**src/rtl/aes_serial_host.sv**
```systemverilog
// Host-side initiator for a byte-serial AES core: streams plaintext and key out as 32 bytes,
// then gathers the 16-byte ciphertext burst, with a response watchdog and an inter-frame gap.
module aes_serial_host #(
    parameter int TIMEOUT_CYCLES = 1024,
    parameter int GAP_CYCLES     = 2
) (
    input  logic         clk,
    input  logic         rst,
    input  logic         start,
    input  logic [127:0] plain_text,
    input  logic [127:0] key,
    output logic         ser_enable,
    output logic [7:0]   ser_data,
    input  logic         ser_valid,
    input  logic [7:0]   ser_data_in,
    output logic [127:0] cipher_text,
    output logic         busy,
    output logic         done,
    output logic         error
);

    localparam int WD_W  = $clog2(TIMEOUT_CYCLES + 1);
    localparam int GAP_W = $clog2(GAP_CYCLES + 1);

    typedef enum logic [2:0] {
        IDLE,
        SEND_PT,
        SEND_KEY,
        WAIT_RESP,
        RECV,
        GAP
    } state_t;

    state_t           state;
    logic [127:0]     pt_sh;
    logic [127:0]     key_sh;
    logic [127:0]     rx_buf;
    logic [3:0]       tx_idx;
    logic [4:0]       rx_cnt;
    logic [WD_W-1:0]  wd_cnt;
    logic [GAP_W-1:0] gap_cnt;

    // Byte 0 is the most significant byte of the word.
    function automatic logic [7:0] byte_of(input logic [127:0] w, input logic [3:0] idx);
        return w[8*(15 - int'(idx)) +: 8];
    endfunction

    always_ff @(posedge clk) begin
        if (rst) begin
            state       <= IDLE;
            pt_sh       <= '0;
            key_sh      <= '0;
            rx_buf      <= '0;
            tx_idx      <= '0;
            rx_cnt      <= '0;
            wd_cnt      <= '0;
            gap_cnt     <= '0;
            ser_enable  <= 1'b0;
            ser_data    <= '0;
            cipher_text <= '0;
            busy        <= 1'b0;
            done        <= 1'b0;
            error       <= 1'b0;
        end else begin
            // NOTE: non-blocking defaults here are overridden by later assignments in the case arms,
            // which is what turns done/error into single-cycle pulses.
            done  <= 1'b0;
            error <= 1'b0;
            case (state)
                IDLE: begin
                    if (start) begin
                        pt_sh      <= plain_text;
                        key_sh     <= key;
                        tx_idx     <= '0;
                        ser_enable <= 1'b1;
                        ser_data   <= plain_text[127:120];
                        busy       <= 1'b1;
                        state      <= SEND_PT;
                    end
                end
                SEND_PT: begin
                    if (tx_idx == 4'd15) begin
                        tx_idx   <= '0;
                        ser_data <= key_sh[127:120];
                        state    <= SEND_KEY;
                    end else begin
                        tx_idx   <= tx_idx + 4'd1;
                        ser_data <= byte_of(pt_sh, tx_idx + 4'd1);
                    end
                end
                SEND_KEY: begin
                    if (tx_idx == 4'd15) begin
                        ser_enable <= 1'b0;
                        ser_data   <= '0;
                        wd_cnt     <= '0;
                        state      <= WAIT_RESP;
                    end else begin
                        tx_idx   <= tx_idx + 4'd1;
                        ser_data <= byte_of(key_sh, tx_idx + 4'd1);
                    end
                end
                WAIT_RESP: begin
                    if (ser_valid) begin
                        rx_buf[127:120] <= ser_data_in;
                        rx_cnt          <= 5'd1;
                        state           <= RECV;
                    end else if (wd_cnt == WD_W'(TIMEOUT_CYCLES - 1)) begin
                        error   <= 1'b1;
                        gap_cnt <= '0;
                        state   <= GAP;
                    end else begin
                        wd_cnt <= wd_cnt + 1'b1;
                    end
                end
                RECV: begin
                    // The full word is published one edge after the 16th byte lands.
                    if (rx_cnt == 5'd16) begin
                        cipher_text <= rx_buf;
                        done        <= 1'b1;
                        gap_cnt     <= '0;
                        state       <= GAP;
                    end else if (ser_valid) begin
                        rx_buf[8*(15 - int'(rx_cnt[3:0])) +: 8] <= ser_data_in;
                        rx_cnt <= rx_cnt + 5'd1;
                    end else begin
                        error   <= 1'b1;
                        gap_cnt <= '0;
                        state   <= GAP;
                    end
                end
                GAP: begin
                    if (gap_cnt == GAP_W'(GAP_CYCLES - 1)) begin
                        busy  <= 1'b0;
                        state <= IDLE;
                    end else begin
                        gap_cnt <= gap_cnt + 1'b1;
                    end
                end
                default: state <= IDLE;
            endcase
        end
    end

endmodule

```
**config.mk**
```make
export PLATFORM = ihp-sg13g2
export DESIGN_NAME = aes_serial_host
export DESIGN_NICKNAME = d
export VERILOG_FILES = /design/src/rtl/aes_serial_host.sv
export SDC_FILE = /design/constraint.sdc
export NUM_CORES = 1
export LEC_CHECK = 0
export ABC_CLOCK_PERIOD_IN_PS = 1500
export BUFFER_PORTS_ARGS = -buffer_cell sg13g2_buf_2
export CAP_MARGIN = 25
export CORE_MARGIN = 24
export CORE_UTILIZATION = 43
export DETAILED_ROUTE_END_ITERATION = 8
export GPL_TIMING_DRIVEN = 0
export HOLD_SLACK_MARGIN = 0.05
export PLACE_DENSITY = 0.74
export SYNTH_ARGS = -nofsm -noshare
export SYNTH_HDL_FRONTEND = slang
export SYNTH_SLANG_ARGS = --single-unit
```
**constraint.sdc**
```tcl
create_clock -name clk -period 1.5 [get_ports clk]
set_input_delay 0.3 -clock clk [delete_from_list [all_inputs] [get_ports clk]]
set_output_delay 0.3 -clock clk [all_outputs]
set_load 0.02 [all_outputs]
```
**ihp-sg13g2_excerpts/config.mk**
```make
# Some lines of ihp-sg13g2/config.mk
# The design's config.mk overrides what is set with ?=.
export DONT_USE_CELLS += \
sg13g2_lgcp_1 \
sg13g2_sighold \
sg13g2_slgcp_1 \
sg13g2_dfrbp_2
export CORE_MARGIN ?= 17.5
export PLACE_DENSITY ?= 0.65
export MIN_ROUTING_LAYER    ?= Metal2
export MAX_ROUTING_LAYER    ?= Metal5
```
**ihp-sg13g2_excerpts/tech.lef**
```lef
# Some lines of ihp-sg13g2/lef/sg13g2_tech.lef
LAYER Metal1
  TYPE ROUTING ;
  DIRECTION HORIZONTAL ;
  PITCH 0.42 ;
  WIDTH 0.16 ;
END Metal1
LAYER Metal2
  TYPE ROUTING ;
  DIRECTION VERTICAL ;
  PITCH 0.48 ;
  WIDTH 0.20 ;
END Metal2
LAYER Metal3
  TYPE ROUTING ;
  DIRECTION HORIZONTAL ;
  PITCH 0.42 ;
  WIDTH 0.20 ;
END Metal3
LAYER Metal4
  TYPE ROUTING ;
  DIRECTION VERTICAL ;
  PITCH 0.48 ;
  WIDTH 0.20 ;
END Metal4
LAYER Metal5
  TYPE ROUTING ;
  DIRECTION HORIZONTAL ;
  PITCH 0.42 ;
  WIDTH 0.20 ;
END Metal5
# Some lines of ihp-sg13g2/lef/sg13g2_stdcell.lef
SITE CoreSite
  CLASS CORE ;
  SIZE 0.48 BY 3.78 ;
END CoreSite
```
**ihp-sg13g2_excerpts/setRC.tcl**
```tcl
# Some lines of ihp-sg13g2/setRC.tcl
# kohm/um and pF/um, for estimates until the routed wires are extracted.
set_layer_rc -layer Metal2 -resistance 2.53519E-03 -capacitance 1.69121E-04
set_layer_rc -layer Metal3 -resistance 1.54329E-03 -capacitance 1.82832E-04
set_layer_rc -layer Metal4 -resistance 6.31424E-04 -capacitance 1.66454E-04
set_layer_rc -layer Metal5 -resistance 6.84051E-04 -capacitance 8.57431E-05
set_wire_rc -signal -resistance 2.07259E-03 -capacitance 1.73072E-04
set_wire_rc -clock -resistance 2.48603E-03 -capacitance 1.44812E-04
```
**ihp-sg13g2_excerpts/cells.lib**
```liberty
/* Excerpt of the cell library that the flow read, with its values unchanged. It holds, for a
   selection of cell families, the type with the most instances after synthesis. Some cells of the
   worst setup path after layout are included. Some of that path's arcs have their delay table, with
   only the index points near the path's slews and loads. Of an arc's conditions, only those that
   set its delay on the path are kept. Other cells, attributes and tables are omitted. */
/* ihp-sg13g2/lib/sg13g2_stdcell_typ_1p20V_25C.lib */
library (sg13g2_stdcell_typ_1p20V_25C) {
  delay_model : table_lookup;
  capacitive_load_unit (1,pf);
  leakage_power_unit : "1pW";
  time_unit : "1ns";
  voltage_unit : "1V";
  input_threshold_pct_fall : 50;
  input_threshold_pct_rise : 50;
  nom_temperature : 25;
  nom_voltage : 1.2;
  output_threshold_pct_fall : 50;
  output_threshold_pct_rise : 50;
  slew_lower_threshold_pct_fall : 20;
  slew_lower_threshold_pct_rise : 20;
  slew_upper_threshold_pct_fall : 80;
  slew_upper_threshold_pct_rise : 80;
  operating_conditions (sg13g2_stdcell_typ_1p20V_25C) {
    process : 1;
    temperature : 25;
    voltage : 1.2;
  }
  lu_table_template (TIMING_DELAY_7x7ds1) {
    variable_1 : input_net_transition;
    variable_2 : total_output_net_capacitance;
  }
  cell (sg13g2_a21o_1) {
    area : 12.7008;
    pin (X) {
      direction : "output";
      function : "((A1*A2)+B1)";
      max_capacitance : 0.3;
      timing () {
        related_pin : "A2";
        timing_sense : positive_unate;
        timing_type : combinational;
        when : "!B1";
        cell_fall (TIMING_DELAY_7x7ds1) {
          index_1 ("0.0186, 0.0966");
          index_2 ("0.001, 0.0234, 0.039");
          values ( \
            "0.100553, 0.165033, 0.201213", \
            "0.131804, 0.196942, 0.23306" \
          );
        }
      }
    }
    pin (A1) {
      direction : "input";
      capacitance : 0.00271758;
    }
    pin (A2) {
      direction : "input";
      capacitance : 0.00280734;
    }
    pin (B1) {
      direction : "input";
      capacitance : 0.00263163;
    }
  }
  cell (sg13g2_a21oi_1) {
    area : 9.072;
    cell_leakage_power : 114.477;
    pin (Y) {
      direction : "output";
      function : "!((A1*A2)+B1)";
      max_capacitance : 0.3;
    }
    pin (A1) {
      direction : "input";
      capacitance : 0.00301392;
    }
    pin (A2) {
      direction : "input";
      capacitance : 0.00304949;
    }
    pin (B1) {
      direction : "input";
      capacitance : 0.00287829;
    }
  }
  cell (sg13g2_buf_1) {
    area : 7.2576;
    cell_leakage_power : 110.317;
    pin (X) {
      direction : "output";
      function : "A";
      max_capacitance : 0.3;
    }
    pin (A) {
      direction : "input";
      capacitance : 0.00226339;
    }
  }
  cell (sg13g2_buf_8) {
    area : 23.5872;
    pin (X) {
      direction : "output";
      function : "A";
      max_capacitance : 2.4;
      timing () {
        related_pin : "A";
        timing_sense : positive_unate;
        timing_type : combinational;
        cell_rise (TIMING_DELAY_7x7ds1) {
          index_1 ("0.0186, 0.0966, 0.174");
          index_2 ("0.001, 0.1872, 0.312");
          values ( \
            "0.0558704, 0.128711, 0.172578", \
            "0.0936785, 0.167695, 0.211413", \
            "0.118276, 0.194256, 0.23788" \
          );
        }
      }
    }
    pin (A) {
      direction : "input";
      capacitance : 0.00856578;
    }
  }
  cell (sg13g2_dfrbpq_1) {
    area : 48.9888;
    cell_leakage_power : 510.516;
    pin (Q) {
      direction : "output";
      function : "IQ";
      max_capacitance : 0.3;
    }
    pin (CLK) {
      direction : "input";
      capacitance : 0.00276968;
    }
    pin (D) {
      direction : "input";
      capacitance : 0.00141962;
    }
    pin (RESET_B) {
      direction : "input";
      capacitance : 0.00508666;
    }
    ff (IQ,IQN) {
      clear : "RESET_B'";
      clocked_on : "CLK";
      next_state : "D";
    }
  }
  cell (sg13g2_mux2_1) {
    area : 18.144;
    pin (X) {
      direction : "output";
      function : "(!S*A0)+(S*A1)";
      max_capacitance : 0.3;
      timing () {
        related_pin : "S";
        timing_sense : negative_unate;
        timing_type : combinational;
        when : "(A0 * !A1)";
        cell_fall (TIMING_DELAY_7x7ds1) {
          index_1 ("0.0186, 0.0966");
          index_2 ("0.001, 0.0234");
          values ( \
            "0.138607, 0.204684", \
            "0.171992, 0.237997" \
          );
        }
      }
    }
    pin (A0) {
      direction : "input";
      capacitance : 0.00278055;
    }
    pin (A1) {
      direction : "input";
      capacitance : 0.00288461;
    }
    pin (S) {
      direction : "input";
      capacitance : 0.00505031;
    }
  }
  cell (sg13g2_nand2_1) {
    area : 7.2576;
    cell_leakage_power : 81.2456;
    pin (Y) {
      direction : "output";
      function : "!(A*B)";
      max_capacitance : 0.3;
    }
    pin (A) {
      direction : "input";
      capacitance : 0.00288593;
    }
    pin (B) {
      direction : "input";
      capacitance : 0.00297812;
    }
  }
  cell (sg13g2_o21ai_1) {
    area : 9.072;
    cell_leakage_power : 126.64;
    pin (Y) {
      direction : "output";
      function : "!((A1+A2)*B1)";
      max_capacitance : 0.3;
      timing () {
        related_pin : "A2";
        timing_sense : negative_unate;
        timing_type : combinational;
        cell_rise (TIMING_DELAY_7x7ds1) {
          index_1 ("0.0186, 0.0966, 0.174");
          index_2 ("0.001, 0.0234");
          values ( \
            "0.0584838, 0.216364", \
            "0.0878974, 0.251992", \
            "0.108542, 0.286795" \
          );
        }
      }
    }
    pin (A1) {
      direction : "input";
      capacitance : 0.00337155;
    }
    pin (A2) {
      direction : "input";
      capacitance : 0.0033406;
    }
    pin (B1) {
      direction : "input";
      capacitance : 0.00320963;
    }
  }
}
```
; Word-level counts from Yosys, hierarchy flattened
; Cells that the tools add are included.
[word_totals]
register_bits = 549
output_inout_bits = 140
word_cells = 117
[op_classes]
n_addsub = 7
eq_ne = 23
shift = 4
n_mux = 47
n_bitwise = 2
n_reduce_logical = 19
[op_table]
columns = operator, count
row1 = $mux 128, 2
row2 = $shiftx 128x8->8, 2
row3 = $bwmux 128, 1
row4 = $shift 8x33->128 const A, 1
row5 = $shiftx 8x33->128, 1
row6 = $mux 11, 3
row7 = $neg 8->33, 1
row8 = $mux 8, 4
row9 = $mux 3, 8
row10 = $ne 2x2->1 const B, 12
row11 = $pmux 8 s3, 1
row12 = $pmux 11 s2, 1
row13 = $pmux 3 s6, 1
row14 = $pmux 8 s2, 1
row15 = $mux 5, 3
row16 = $mux 4, 3
row17 = $pmux 4 s3, 1
row18 = $reduce_and 3->1, 4
row19 = $add 11x1->11 const B, 1
row20 = $eq 11x10->1 const B, 1
row21 = $mux 2, 5
row22 = $pmux 5 s2, 1
row23 = $sub 4x4->5 const A, 2
row24 = $mux 1, 8
row25 = 21 further kinds, 34

; Logic depth before layout (Yosys ltp)
[depth]
ltp_word = 7
mapped_depth = 12
mapped_depth_nobuf = 6

; Worst setup path before layout
; No wires, ideal clock.
[synth_path]
kind = register to register
from = reg wd_cnt[0]
to = reg state[2]
arrival_time_ns = 1.353
required_time_ns = 1.383
path_slack_ns = 0.030
stages_incl_launch_ff = 12
synth_period_minus_slack_ns = 1.470
path_cell_list = dfrbpq_1 buf_16 and3_2 buf_8 and4_1 buf_8 a21oi_2 buf_8 or4_1 buf_4 mux2_1 and2_1
[synth_between]
elab_chain_cells = 3
[synth_rtl]
columns = item, line_no
row1 = start: declaration, 40  ; logic [WD_W-1:0] wd_cnt;
row2 = start signal: assignment, 112  ; wd_cnt <= wd_cnt + 1'b1;
row3 = $eq 11x10->1, 107  ; end else if (wd_cnt == WD_W'(TIMEOUT_CYCLES - 1)) begin
row4 = $ne 3x3->1 (no line), --
row5 = $reduce_and 6->1 (no line), --
row6 = end signal: assignment, 106  ; state <= RECV;
row7 = end signal: assignment, 110  ; state <= GAP;
row8 = end signal: assignment, 121  ; state <= GAP;
row9 = end: declaration, 34  ; state_t state;
; Every way passes these cells.
; A chain may end at the register's enable or synchronous reset.

; Worst setup path in the final report
[layout_path]
from = reg tx_idx[1]
to = reg ser_data[3]
[layout_between]
elab_chain_cells = 5
word_cells_on_any_way = 8
classes_between = add/sub (2) / eq/ne (1) / shift (2) / mux (3)
[layout_rtl]
columns = item, line_no
row1 = start: declaration, 38  ; logic [3:0] tx_idx;
row2 = start signal: assignment, 87  ; tx_idx <= tx_idx + 4'd1;
row3 = start signal: assignment, 98  ; tx_idx <= tx_idx + 4'd1;
row4 = $add 4x1->4, "88, 99"
row5 = $sub 4x4->5, 45  ; return w[8*(15 - int'(idx)) +: 8];
row6 = $shiftx 128x8->8, 45
row7 = $mux 8 (on tied branches), "92, 82"
row8 = $pmux 8 s3 (*), 69  ; case (state)
row9 = end signal: assignment, 76  ; ser_data <= plain_text[127:120];
row10 = end signal: assignment, 88  ; ser_data <= byte_of(pt_sh, tx_idx + 4'd1);
row11 = end signal: assignment, 99  ; ser_data <= byte_of(key_sh, tx_idx + 4'd1);
row12 = end: declaration, 13  ; output logic [7:0] ser_data,
; Every way passes the cells marked *; elsewhere a longest branch is shown, timed or not.

; Cells and area after synthesis, for the excerpt's cell types
[synth_cell_usage]
columns = lib_cell, count, area_um2
row1 = nand2_1, 951, 6902.0
row2 = dfrbpq_1, 541, 26502.9
row3 = a21oi_1, 487, 4418.1
row4 = o21ai_1, 165, 1496.9
row5 = buf_1, 123, 892.7
row6 = mux2_1, 43, 780.2
row7 = buf_8, 28, 660.4
row8 = a21o_1, 9, 114.3
row9 = types not in the excerpt (32), 526, 6015.8
row10 = total, 2873, 47783.2

; Cell delays on the worst setup path of the routed design
; Loads are pin plus wire capacitance. Wire resistance can move a delay away from a plain table lookup.
[layout_path_start]
kind = register to register
launch_clock_arrival_ns = 0.3394
[layout_path_arcs]
columns = lib_cell, arc, edges, input_wire_delay_ns, input_transition_ns, output_load_pF, cell_delay_ns, t_out_ns
row1 = dfrbpq_2, CLK to Q, rise to rise, 0.0000, 0.0276, 0.0512, 0.2493, 0.5887
row2 = buf_8, A to X, rise to rise, 0.0008, 0.1108, 0.0287, 0.1092, 0.6986
row3 = buf_16, A to X, rise to rise, 0.0003, 0.0312, 0.0672, 0.0740, 0.7730
row4 = buf_16, A to X, rise to rise, 0.0032, 0.0304, 0.0799, 0.0767, 0.8530
row5 = buf_1, A to X, rise to rise, 0.0004, 0.0329, 0.0208, 0.1136, 0.9670
row6 = mux2_1, S to X, rise to fall, 0.0004, 0.0920, 0.0080, 0.1905, 1.1580
row7 = o21ai_1, A2 to Y, fall to rise, 0.0001, 0.0478, 0.0091, 0.1274, 1.2855
row8 = o21ai_1, A2 to Y, rise to fall, 0.0002, 0.1234, 0.0064, 0.0940, 1.3797
row9 = a22oi_1, B2 to Y, fall to rise, 0.0001, 0.0630, 0.0131, 0.1383, 1.5181
row10 = o21ai_1, A2 to Y, rise to fall, 0.0004, 0.1448, 0.0041, 0.0867, 1.6052
row11 = a21o_1, A2 to X, fall to fall, 0.0000, 0.0488, 0.0035, 0.1198, 1.7250
[layout_path_end]
arrival_time_ns = 1.7250
required_time_ns = 1.7225
path_slack_ns = -0.0025

==> run_results.csv <==
group,metric,value,unit
placed_design,placed_cells,4028,
setup_path,path_max_fanout,6,
clocking,htree_levels,4,
global_routing,grt_pass1_vias,24170,
layout,postLayoutCoreUtil,58.60,%
die,pin_count,408,
clocking,clk_pin_slew,0.03,ns
synth,ys_types,40,
power,ir_drop,13.66,mV
global_routing,overflow,0,
synth,postSynthCellCount,2873,
timing,layout_worst_path_cycle_share,100.2,%
setup_path,critPathRequiredTime,1.72,ns
setup_path,r2r_end,"ser_data[3]",
layout,nets,4452,
timing,min_period,1.502,ns
drt,drc,0,
timing,finClkSkew,0.007912,ns
power,p_total,44.32,mW
timing,hold_viol_final,0,
synth,yosys-top-cells-area,"dfrbpq_1, nand2_1, a21oi_1",
synth,synth-xor-area-share,0.1215,%
setup_path,reg2reg_depth,10,
drt,num_vias,24790,
placed_design,finalWeightedCongestion,0.5820,
die,die_h,381.4,um
synth,synth_top_area_share,55.46,%
timing,whs,0.1292,ns
placed_design,dp_hpwl,110.3,mm
die,die_x,381.4,um
timing,drv_fanout,1,
global_routing,grt_usage,11.98,%
timing,slew_viol_final,0,
drt,routed.top_layer,"Metal5",
timing,max-slew-margin-rel,84.60,%
synth,yosys_warnings,1,
layout,area_growth,34.34,%
clocking,cts_buffers,85,
synth,synth.avg_cell_area,16.63,sq um
clocking,cts_tree,"built",
job,maxCapViolations,0,
synth,ys_seq_area_share,55.46,%
drt,metal3_wirelength,59.65,mm
clocking,ctsLongestPathBuffers,3,
setup_path,cpMostUsedCell,"o21ai_1",
clocking,cts-root-buf,"buf_16",
drt,ant_nets,0,
timing,rsz0062_at_grt,"true",
synth,synth_common_cells,"nand2_1, dfrbpq_1, a21oi_1",
layout,fin_cells,4195,
power,power.leakage,3279,nW
synth,yosysTopAreaCell,"dfrbpq_1",
synth,ys_ff_latch,541,
setup_path,cpMaxStageDelayCell,"dfrbpq_2",
global_routing,grt_pass1_wl,193.7,mm
drt,first_iter_violations,1899,
hold_path,hp-class,"primary input to flip-flop",
timing,timing.fmax,665.6,MHz
drt,drt_wl_total,138.9,mm
synth,synth_flop_cell,"dfrbpq_1",
run_status,violations,"max-fanout violations, negative setup slack",
synth,synthSimpleGateAreaFrac,20.17,%
timing,finalWorstSetupSlack,-0.002478,ns
drt,wl_per_cell,33.12,um
clocking,cts.sinks,541,
synth,synthMuxAreaShare,3.786,%
timing,setup_violations,1,
die,tap_cells,0,
setup_path,path_class,"flip-flop to flip-flop",
setup_path,cp-endpoint,"ser_data[3]",
timing,worst_pin_slew,0.3861,ns
setup_path,timing.reg2reg.setup_slack,-0.002,ns
drt,via_per_inst,5.909,
timing,final.setup.tns,-0.002478,ns
layout,diodes,0,
setup_path,worstPathCellList,"buf_8 > buf_16 > buf_16 > buf_1 > mux2_1 > o21ai_1 > o21ai_1 > a22oi_1 > o21ai_1 > a21o_1",
clocking,clock_latency,0.34,ns
setup_path,crit_arrival,1.73,ns
setup_path,critPathLaunch,"tx_idx[1]",
setup_path,cp-end-kind,"flip-flop",
die,initial_core_util,43.62,%
setup_path,crit_cells,10,
setup_path,cp_top_family,"compound AO/OA/AOI/OAI gates",
global_routing,antenna_found_initial,0,
layout,drive_above_1_share,21.03,%
global_routing,grt_max_degree,17,
die,core-area,109600,sq um
synth,synth_comb_area_leader,"simple AND/OR/NAND/NOR gates",
setup_path,worstReg2RegStart,"tx_idx[1]",
setup_path,critical_path.max_stage_delay,0.25,ns
synth,synth_compound_area_share,13.85,%
power,p_per_area,690.4,nW/um^2
setup_path,start_kind,"flip-flop",
run_status,status,"complete, but fails checks",
drt,wl_metal2,68.65,mm
synth,synthesis.area,47780,sq um
die,rows,87,
drt,first_pass_iters,5,
die,die_area,145400,sq um
drt,wl_metal4,10.25,mm
synth,synth.most_common_cell,"nand2_1",
placed_design,portBuffers,401,
setup_path,cp.buffers_inverters,4,
## final cells by class
class | count | area, sq um
buffer | 264 | 3320
fill | 5739 | 45360
clock buffer | 98 | 4424
timing repair buffer | 699 | 7474
inverter | 29 | 174.2
multi-input combinational | 2023 | 18360
sequential | 541 | 26510
tie | 541 | 3926
## logic make-up (layout without fill, tap and decap cells)
logic type | count (synthesis) | count (layout)
compound gates | 707 | 707
xor+xnor | 4 | 4
buf+inv | 308 | 1090
flops | 541 | 541
mux | 70 | 70
other cells | 1 | 541
simple gates | 1242 | 1242
## metal layers
layer   track usage, %  vias up
Metal5               0        -
Metal4           1.131       37
Metal3           18.49     1085
Metal2           29.47    11530
Metal1               -    12140
## layout by cell type, fill, tap and decap left out, types with 7 or more instances in the layout
cell type	n
nand2_1	930
tiehi	541
dfrbpq_1	535
buf_2	524
a21oi_1	475
buf_1	266
o21ai_1	165
buf_16	125
buf_8	82
buf_4	64
nor2_1	52
nand2b_1	48
mux2_1	43
and2_1	37
nand3_1	28
mux4_1	27
nand2_2	25
nor3_1	25
inv_1	24
a221oi_1	23
a22oi_1	21
nor2b_1	15
nor2_2	14
a21oi_2	14
nand4_1	10
or2_1	10
a21o_1	9
nand3b_1	8
or3_1	7
## what timing repair did
| item | 4_1_cts | 5_1_grt |
|---|---|---|
| setup buffers | 32 | 53 |
| pin swaps | 28 | 54 |
| gates resized for setup | 241 | 160 |
| setup endpoints to repair | 447 | 363 |
| hold buffers | 0 | 0 |
## sequential cells by signal, summed over array words and instances, names as in the netlist
| name | flops |
|---|---|
| wd_cnt | 11 |
| ser_enable | 1 |
| rx_cnt | 5 |
| tx_idx | 4 |
| ser_data | 8 |
| error | 1 |
| state | 3 |
| done | 1 |
| key_sh | 128 |
| pt_sh | 120 |
| busy | 1 |
| cipher_text | 128 |
| rx_buf | 128 |
| gap_cnt | 2 |
## where the power goes
| group | switching, mW | internal, mW |
|---|---|---|
| sequential | 0.560 | 21.4 |
| clock | 4.63 | 9.43 |
| combinational | 4.61 | 3.65 |
## worst min-delay path by stage
stage                                   to  slack [ns]            from  depth (start not counted)
after global placement          wd_cnt[10]        0.27      wd_cnt[10]                          2
after floorplan                 wd_cnt[10]        0.26      wd_cnt[10]                          2
after global routing             pt_sh[61]        0.07  plain_text[61]                          3
final                            pt_sh[52]        0.13  plain_text[52]                          3
after detailed placement  cipher_text[120]        0.28     rx_buf[120]                          2
after CTS                        pt_sh[24]        0.07  plain_text[24]                          3
## stage by stage
step                worst slack [ns]  instance area, sq um
floorplan                    0.02991                 51700
global placement             -0.1808                 55340
detailed placement           -0.9348                 56890
CTS                         -0.01034                 62730
global route                -0.07790                 64190
finish                     -0.002478                 64190
## worst reg2reg max path: cells and delay by family (launching register included)
kind                   cells  stage delay (ns)
AO/OA/AOI/OAI              5             0.57
buffers and inverters      4             0.37
flip-flops                 1             0.25
multiplexers               1             0.19
(Power assumes the default switching activity.)
